## config.mk

```make
export PLATFORM = asap7
export DESIGN_NAME = memory_arbiter
export DESIGN_NICKNAME = d
export VERILOG_FILES = /design/src/rtl/memory_arbiter.sv
export SDC_FILE = /design/constraint.sdc
export NUM_CORES = 1
export LEC_CHECK = 0
export BUFFER_PORTS_ARGS = -buffer_cell BUFx3_ASAP7_75t_R
export CAP_MARGIN = 5
export CORE_ASPECT_RATIO = 0.6
export CORE_UTILIZATION = 37
export CORNER = BC
export DETAILED_ROUTE_END_ITERATION = 8
export GPL_ROUTABILITY_DRIVEN = 0
export PLACE_DENSITY_LB_ADDON = 0.3
export SLEW_MARGIN = 20
export SYNTH_ARGS = -nofsm -noshare
export SYNTH_HDL_FRONTEND = slang
export SYNTH_SLANG_ARGS = --single-unit
```

## constraint.sdc

```tcl
# times in ps, capacitances in fF
create_clock -name CLK -period 500 [get_ports CLK]
set_clock_uncertainty 15 [all_clocks]
set_input_delay 0 -clock CLK [delete_from_list [all_inputs] [get_ports CLK]]
set_output_delay 0 -clock CLK [all_outputs]
set_load 0.5 [all_outputs]
```

## src/rtl/memory_arbiter.sv

```systemverilog
// memory_arbiter: shares one single-port ram between instruction fetch and data load/store,
// holding the granted request stable until ram reports ACCESS.
module memory_arbiter #(
    parameter int          DBURST  = 4,
    parameter int          TIMEOUT = 64,
    parameter logic [31:0] BAD     = 32'hBAD1BAD1
) (
    input  logic        CLK,
    input  logic        RST,
    input  logic        iREN,
    input  logic [31:0] iaddr,
    output logic        iwait,
    output logic [31:0] iload,
    input  logic        dREN,
    input  logic        dWEN,
    input  logic [31:0] daddr,
    input  logic [31:0] dstore,
    output logic        dwait,
    output logic [31:0] dload,
    output logic        ramREN,
    output logic        ramWEN,
    output logic [31:0] ramaddr,
    output logic [31:0] ramstore,
    input  logic [31:0] ramload,
    input  logic [1:0]  ramstate,
    output logic        err
);
    localparam int CW = $clog2(DBURST + 1);
    localparam int TW = $clog2(TIMEOUT + 1);

    typedef enum logic [1:0] {IDLE, DGRANT, IGRANT} state_t;

    state_t        r_state, w_next;
    logic [CW-1:0] r_cnt;
    logic [TW-1:0] r_timer;
    logic          r_err;
    logic          w_dreq, w_grant, w_drop, w_done, w_abort;

    always_comb begin
        w_dreq  = dREN | dWEN;
        w_grant = r_state != IDLE;
        w_drop  = (r_state == DGRANT && !w_dreq) || (r_state == IGRANT && !iREN);
        w_done  = w_grant && !w_drop && ramstate == 2'd2;
        w_abort = w_grant && !w_drop && ramstate != 2'd2 &&
                  (ramstate == 2'd3 || r_timer == TW'(TIMEOUT - 1));
    end

    always_ff @(posedge CLK or posedge RST) begin
        if (RST) r_state <= IDLE;
        else     r_state <= w_next;
    end

    always_comb begin
        w_next = r_state;
        if (r_state == IDLE)
            w_next = (w_dreq && (!iREN || r_cnt < CW'(DBURST))) ? DGRANT : iREN ? IGRANT : IDLE;
        else if (w_drop || w_done || w_abort)
            w_next = IDLE;
    end

    // Timer restarts in IDLE so every grant gets a fresh TIMEOUT window.
    always_ff @(posedge CLK or posedge RST) begin
        if (RST) begin
            r_cnt   <= '0;
            r_timer <= '0;
            r_err   <= 1'b0;
        end else begin
            r_timer <= w_grant ? r_timer + TW'(1) : '0;
            r_err   <= r_err | w_abort;
            if (w_done)
                r_cnt <= (r_state == DGRANT && iREN) ?
                         ((r_cnt == CW'(DBURST)) ? r_cnt : r_cnt + CW'(1)) : '0;
        end
    end

    always_comb begin
        iwait    = !(w_done && r_state == IGRANT);
        dwait    = !(w_done && r_state == DGRANT);
        iload    = iwait ? BAD : ramload;
        dload    = dwait ? BAD : ramload;
        ramaddr  = (r_state == DGRANT) ? daddr : (r_state == IGRANT) ? iaddr : 32'd0;
        ramstore = (r_state == DGRANT) ? dstore : 32'd0;
        ramWEN   = r_state == DGRANT && dWEN;
        ramREN   = r_state == IGRANT || (r_state == DGRANT && dREN && !dWEN);
        err      = r_err;
    end
endmodule

```

==> flow_summary.yaml, run 1 <==
detailed_routing:
  post_drt_wl_per_cell_um: 2.23
  drtAntennaViolNets: 0
  first_iter_violations: 62
  vias: 3555
  via_per_inst: 6.45
  drc_errors: 0
  dr.pass1.iters: 4
  wirelength_mm: 1.23
power:
  p_leak_nw: 38.4
  p_sw_mw: 0.167
  power.share.sequential_pct: 12.2
  switching_share_pct: 38.2
  ir_drop_mv: 5.91
  powerDensity_mw_per_mm2: 8710
  intPower_mw: 0.270
  clkPwrFrac_pct: 7.9
  p_comb_share_pct: 79.9
timing:
  period_minus_slack_ps: 312
  finalCritPeriodShare_pct: 62.5
  tightest_slew_ps: 89.4
  finalSetupTns_ps: 0
  fmaxAchievable_ghz: 3.20
  hold_ws_ps: 1.46
  max-slew-margin-rel_pct: 72.1
  rsz0062_at_grt: "false"
  drv_slew: 0
  finalSetupViolCount: 0
  finalHoldViolations: 0
global_routing:
  grt_max_degree: 39
  grtUsageTotal_pct: 13.2
  grt_pass1_vias: 3269
  globalRouteOverflowTotal: 0
  grt_pass1_wl_mm: 1.75
min_path:
  hp-class: "input pin to register"
floorplan:
  num_rows: 23
  die_height_um: 8.39
  initial_utilization_pct: 38.3
  die_area_um2: 106
  num_io_pins: 268
  die_w_um: 12.6
  core-area_um2: 65.7
clocking:
  clk_pin_slew_ps: 17
  numCtsBuffers: 3
  cts_buffer_depth: 2
  cts_resized: 0
  htree_levels: 1
  cts_tree: "done"
  clkSinkCount: 13
  insertion_delay_ps: 31
  root_buffer: "BUFx2"
yosys:
  synthCells: 227
  ys.warnings.count: 1
  synth-seq-cells: 13
  synth.distinct_cells: 30
  yosys.area.top_type: "DFFASRHQNx1"
  synth_top_area_share_pct: 19.6
  synth_area_leaders: "DFFASRHQNx1, AO22x1, AND2x2, AND3x1, OR2x2"
  synth_area_per_cell_um2: 0.111
  syn-cell-area_um2: 25.2
  yosys_most_used_dff: "DFFASRHQNx1"
  async_reset_ff_share_pct: 100
  ys_top_cells_by_count: "AND2x2, AND3x1, AO22x1, OR2x2, OR3x1"
  ys_seq_area_share_pct: 19.6
setup_path:
  crit_fanout: 37
  critPathKind: "register to primary output"
  worstPathArrival_ps: 297
  cp-start-kind: "register"
  critical_path_required_ps: 485
  endpoint_kind: "primary output"
status:
  status: "finished clean"
finish:
  antenna_cells: 0
  layout-drive-gt1-share_pct: 71.1
  nets: 641
  area.growth.synth_to_final_pct: 99.8
  fillers: 385
flow_run:
  max_cap_viol_count: 0
placed_design:
  io_buffer_count: 267
  hpwl_mm: 1.08
==> worst max-delay path, stage by stage, from the launching register on <==
cell and delay [ps]:
DFFASRHQNx1 53, INVx2 47, AND2x2 52, INVx2 38
NOR2x2 32, AND2x2 22, BUFx3 12
==> layout make-up <==
cell class                 count  area, µm²  area share [%]
inverter                      15      0.714            1.42
timing repair buffer         281       24.4            48.5
sequential                    13       4.93            9.81
tap                           46       1.34            2.67
clock buffer                   4      0.452           0.900
tie                           13      0.569            1.13
multi-input combinational    179       17.8            35.5
==> cell families (layout without fill, tap and decap cells) <==
| family | after synthesis | in the layout | synth area share (%) |
|---|---|---|---|
| AO/OA/AOI/OAI | 47 | 47 | 23.1 |
| XOR/XNOR | 3 | 3 | 1.91 |
| buffers and inverters | 34 | 300 | 9.28 |
| flip-flops | 13 | 13 | 19.6 |
| other | 1 | 13 | 0.174 |
| AND/OR/NAND/NOR | 129 | 129 | 45.9 |
==> cells in the final DEF, fill, tap and decap left out, drive strengths merged, types with 2 or more instances in the layout <==
cell,instances
AOI21,2
AO21,5
AND2,38
BUF,285
AO22,32
AND3,37
NOR2,6
OAI21,2
OR2,21
OA21,2
TIEHI,13
INV,15
NAND2,5
XOR2,2
OR3,19
DFFASRHQN,13
AO32,2
==> layer usage <==
layer  global-route usage (%)  routed length [µm]
M3                       25.2                 522
M5                       7.48                 162
M7                          0                   0
M2                       24.3                 345
M4                       8.22                 195
M6                          0                   0
==> registers in the layout (all words and copies together), names as in the netlist <==
name,cells
err,1
r_cnt,3
r_state,2
r_timer,7
==> through the flow <==
stage | setup slack [ps] | total power [mW] | instance area [µm²] | instances | utilization [%]
3_3_place_gp | 234 | 0.396 | 48.8 | 534 | 74.3
6_report | 188 | 0.438 | 50.2 | 551 | 76.4
3_5_place_dp | 230 | 0.399 | 48.8 | 534 | 74.3
2_1_floorplan | 313 | 0.242 | 25.7 | 239 | -
5_1_grt | 178 | 0.454 | 50.2 | 551 | 76.4
4_1_cts | 194 | 0.439 | 50.2 | 551 | 76.4
==> timing repair <==
action	CTS	global route
endpoints found under the hold margin	18	0
setup endpoints to repair	0	0
setup buffers	0	0
hold buffers	13	0
==> final timing paths <==
path / from / end / slack [ps] / cells after the start
setup / recovery: r_state[0]$_DFFE_PP0P_ / dload[26] / 188 / 6
hold / removal: iREN / r_cnt[1]$_DFFE_PP0P_ / 1 / 4
setup reg to reg: r_state[0]$_DFFE_PP0P_ / r_cnt[1]$_DFFE_PP0P_ / 246 / 5
hold reg to reg: err$_DFF_PP0_ / err$_DFF_PP0_ / 34 / 2
max in group asynchronous: RST / r_state[1]$_DFFE_PP0P_ / 451 / 6
min in group asynchronous: RST / r_timer[1]$_DFF_PP0_ / 7 / 6
==> power by group through the flow <==
stage / clock network (mW) / logic [mW] / registers (mW)
final: 0.0345 / 0.350 / 0.0533
after detailed placement: 0 / 0.345 / 0.0544
after global placement: 0 / 0.342 / 0.0540
after floorplan: 0 / 0.189 / 0.0536
after CTS: 0.0351 / 0.351 / 0.0534
after global routing: 0.0361 / 0.363 / 0.0542
(Power assumes the default switching activity.)
==> run 2, diff against run 1 <==
--- a/config.mk
+++ b/config.mk
@@ -8,7 +8,7 @@
 export BUFFER_PORTS_ARGS = -buffer_cell BUFx3_ASAP7_75t_R
 export CAP_MARGIN = 5
 export CORE_ASPECT_RATIO = 0.6
-export CORE_UTILIZATION = 37
+export CORE_UTILIZATION = 34
 export CORNER = BC
 export DETAILED_ROUTE_END_ITERATION = 8
 export GPL_ROUTABILITY_DRIVEN = 0
==> constraint.sdc (replaced) <==
# times in ps, capacitances in fF
create_clock -name CLK -period 303 [get_ports CLK]
set_clock_uncertainty 15 [all_clocks]
set_input_delay 0 -clock CLK [delete_from_list [all_inputs] [get_ports CLK]]
set_output_delay 0 -clock CLK [all_outputs]
set_load 0.5 [all_outputs]
==> run 2 against run 1 <==
Compared with the run above:
- sequential cell count stayed put
- first-iteration DRC count increased by 4.8%
- highest routed layer unchanged
- critical path type unchanged
- final area rose by 1.2%
==> flow_summary.yaml, run 2 (synthesis results as in run 1) <==
detailed_routing:
  drc_errors: 0
  first_iter_violations: 65
  vias: 3569
  drtAntennaViolNets: 0
  post_drt_wl_per_cell_um: 2.10
  wirelength_mm: 1.18
  via_per_inst: 6.36
  dr.pass1.iters: 2
setup_path:
  endpoint_kind: "primary output"
  r2r.worst_path.cells: 5
  worstPathArrival_ps: 268
  path_delay_family: "buffers and inverters"
  critical_path_required_ps: 288
  cpPeakStageDelay_ps: 53
  critPathKind: "register to primary output"
  r2r_slack_ps: 71
  crit_fanout: 20
  cpMaxStageDelayCell: "DFFASRHQNx1"
  path_cells: "INVx2, BUFx3, AND2x2, INVx2, NOR2x2, AND2x2, BUFx3"
  r2r_end: "r_cnt[1]$_DFFE_PP0P_"
  path_buf_inv: 4
  cp-start-kind: "register"
  r2r-start: "r_state[0]$_DFFE_PP0P_"
global_routing:
  grt_max_degree: 34
  grt_pass1_wl_mm: 1.71
  grtUsageTotal_pct: 11.9
  globalRouteOverflowTotal: 0
  grt_pass1_vias: 3233
finish:
  final_common_cell: "BUFx3"
  fillers: 403
  largest_register_ffs: 7
  utilization_pct: 70.9
  layout.cells.non_filler: 561
  nets: 649
  top_register: "r_timer"
  top_regs: "r_timer: 7 flops, r_cnt: 3 flops, r_state: 2 flops"
  layout_common_cells: "BUFx3, AND2x2, AND3x1"
  area.growth.synth_to_final_pct: 102
  antenna_cells: 0
  layout-drive-gt1-share_pct: 71.5
timing:
  finalSetupTns_ps: 0
  drv_slew: 0
  rsz0062_at_grt: "false"
  period_minus_slack_ps: 283
  max-slew-margin-rel_pct: 80.9
  tightest_slew_ps: 61.2
  finalCritPeriodShare_pct: 93.5
  finalSetupViolCount: 0
  finalHoldViolations: 0
  fmaxAchievable_ghz: 3.53
status:
  status: "finished clean"
clocking:
  cts_tree: "done"
  postCtsSetupRepairBufs: 0
  insertion_delay_ps: 36
  root_buffer: "BUFx4"
  cts_buffer_depth: 2
  htree_levels: 1
  cts_hold_buf: 17
  cts_resized: 0
  numCtsBuffers: 3
  clkSinkCount: 13
  clk_pin_slew_ps: 12
placed_design:
  io_buffer_count: 267
  hpwl_mm: 1.03
  dp.cells: 540
floorplan:
  core-area_um2: 71.7
  num_rows: 24
  die_height_um: 8.66
  num_io_pins: 268
  initial_utilization_pct: 35.1
  die_area_um2: 113
  die_w_um: 13.1
flow_run:
  max_cap_viol_count: 0
power:
  ir_drop_mv: 7.25
  powerDensity_mw_per_mm2: 14300
  p_leak_nw: 38.9
min_path:
  hp-class: "input pin to asynchronous set/reset pin"
==> run 2: report_power, final <==
group	internal (mW)	switching (mW)	total [mW]
registers	0.0710	0.0231	0.0941
logic	0.350	0.234	0.584
clock network	0.0279	0.0209	0.0487
total	0.449	0.278	0.726
==> run 2: worst register-to-register path: cells and delay by family (launching register included) <==
family          cells  stage delay [ps]
compound gates      2               37
buf+inv             2               55
flops               1               53
simple gates        1               59
==> run 2: metal layers <==
| metal | track usage [%] | wire, µm | vias up |
|---|---|---|---|
| M4 | 5.33 | 167 | 207 |
| M7 | 0 | 0 | - |
| M3 | 22.7 | 517 | 384 |
| M1 | - | - | 1354 |
| M6 | 0 | 0 | 0 |
| M5 | 8.01 | 159 | 0 |
| M2 | 22.7 | 335 | 1624 |
==> run 2: through the flow <==
step | hold slack, ps | cell area (µm²) | power (mW) | worst slack (ps)
CTS | 1.54 | 50.9 | 0.729 | 21.9
detailed placement | 2.92 | 49.3 | 0.669 | 61.9
global route | 2.13 | 50.9 | 0.755 | 10.4
finish | 1.52 | 50.9 | 0.726 | 19.6
floorplan | -12.4 | 25.7 | 0.400 | 116
global placement | 2.39 | 49.3 | 0.665 | 69.7
==> run 2: cell type report <==
cell class                      instances  area [µm²]  share of cell area (%)
Tie cell                               13       0.569                    1.12
Clock buffer                            4       0.379                   0.745
Multi-Input combinational cell        179        17.8                    35.1
Tap cell                               48        1.40                    2.75
Sequential cell                        13        4.93                    9.69
Timing Repair Buffer                  289        25.0                    49.2
Inverter                               15       0.714                    1.40
==> run 2: how the worst max path moves through the flow <==
stage | from | to | slack, ps | depth (start not counted)
6_report | r_state[0]$_DFFE_PP0P_ | dload[3] | 20 | 7
5_1_grt | r_state[0]$_DFFE_PP0P_ | dload[3] | 10 | 7
4_1_cts | r_state[0]$_DFFE_PP0P_ | dload[3] | 22 | 7
3_5_place_dp | r_state[0]$_DFFE_PP0P_ | dload[3] | 62 | 7
3_3_place_gp | r_state[0]$_DFFE_PP0P_ | dload[5] | 70 | 7
2_1_floorplan | r_state[0]$_DFFE_PP0P_ | r_cnt[0]$_DFFE_PP0P_ | 116 | 6
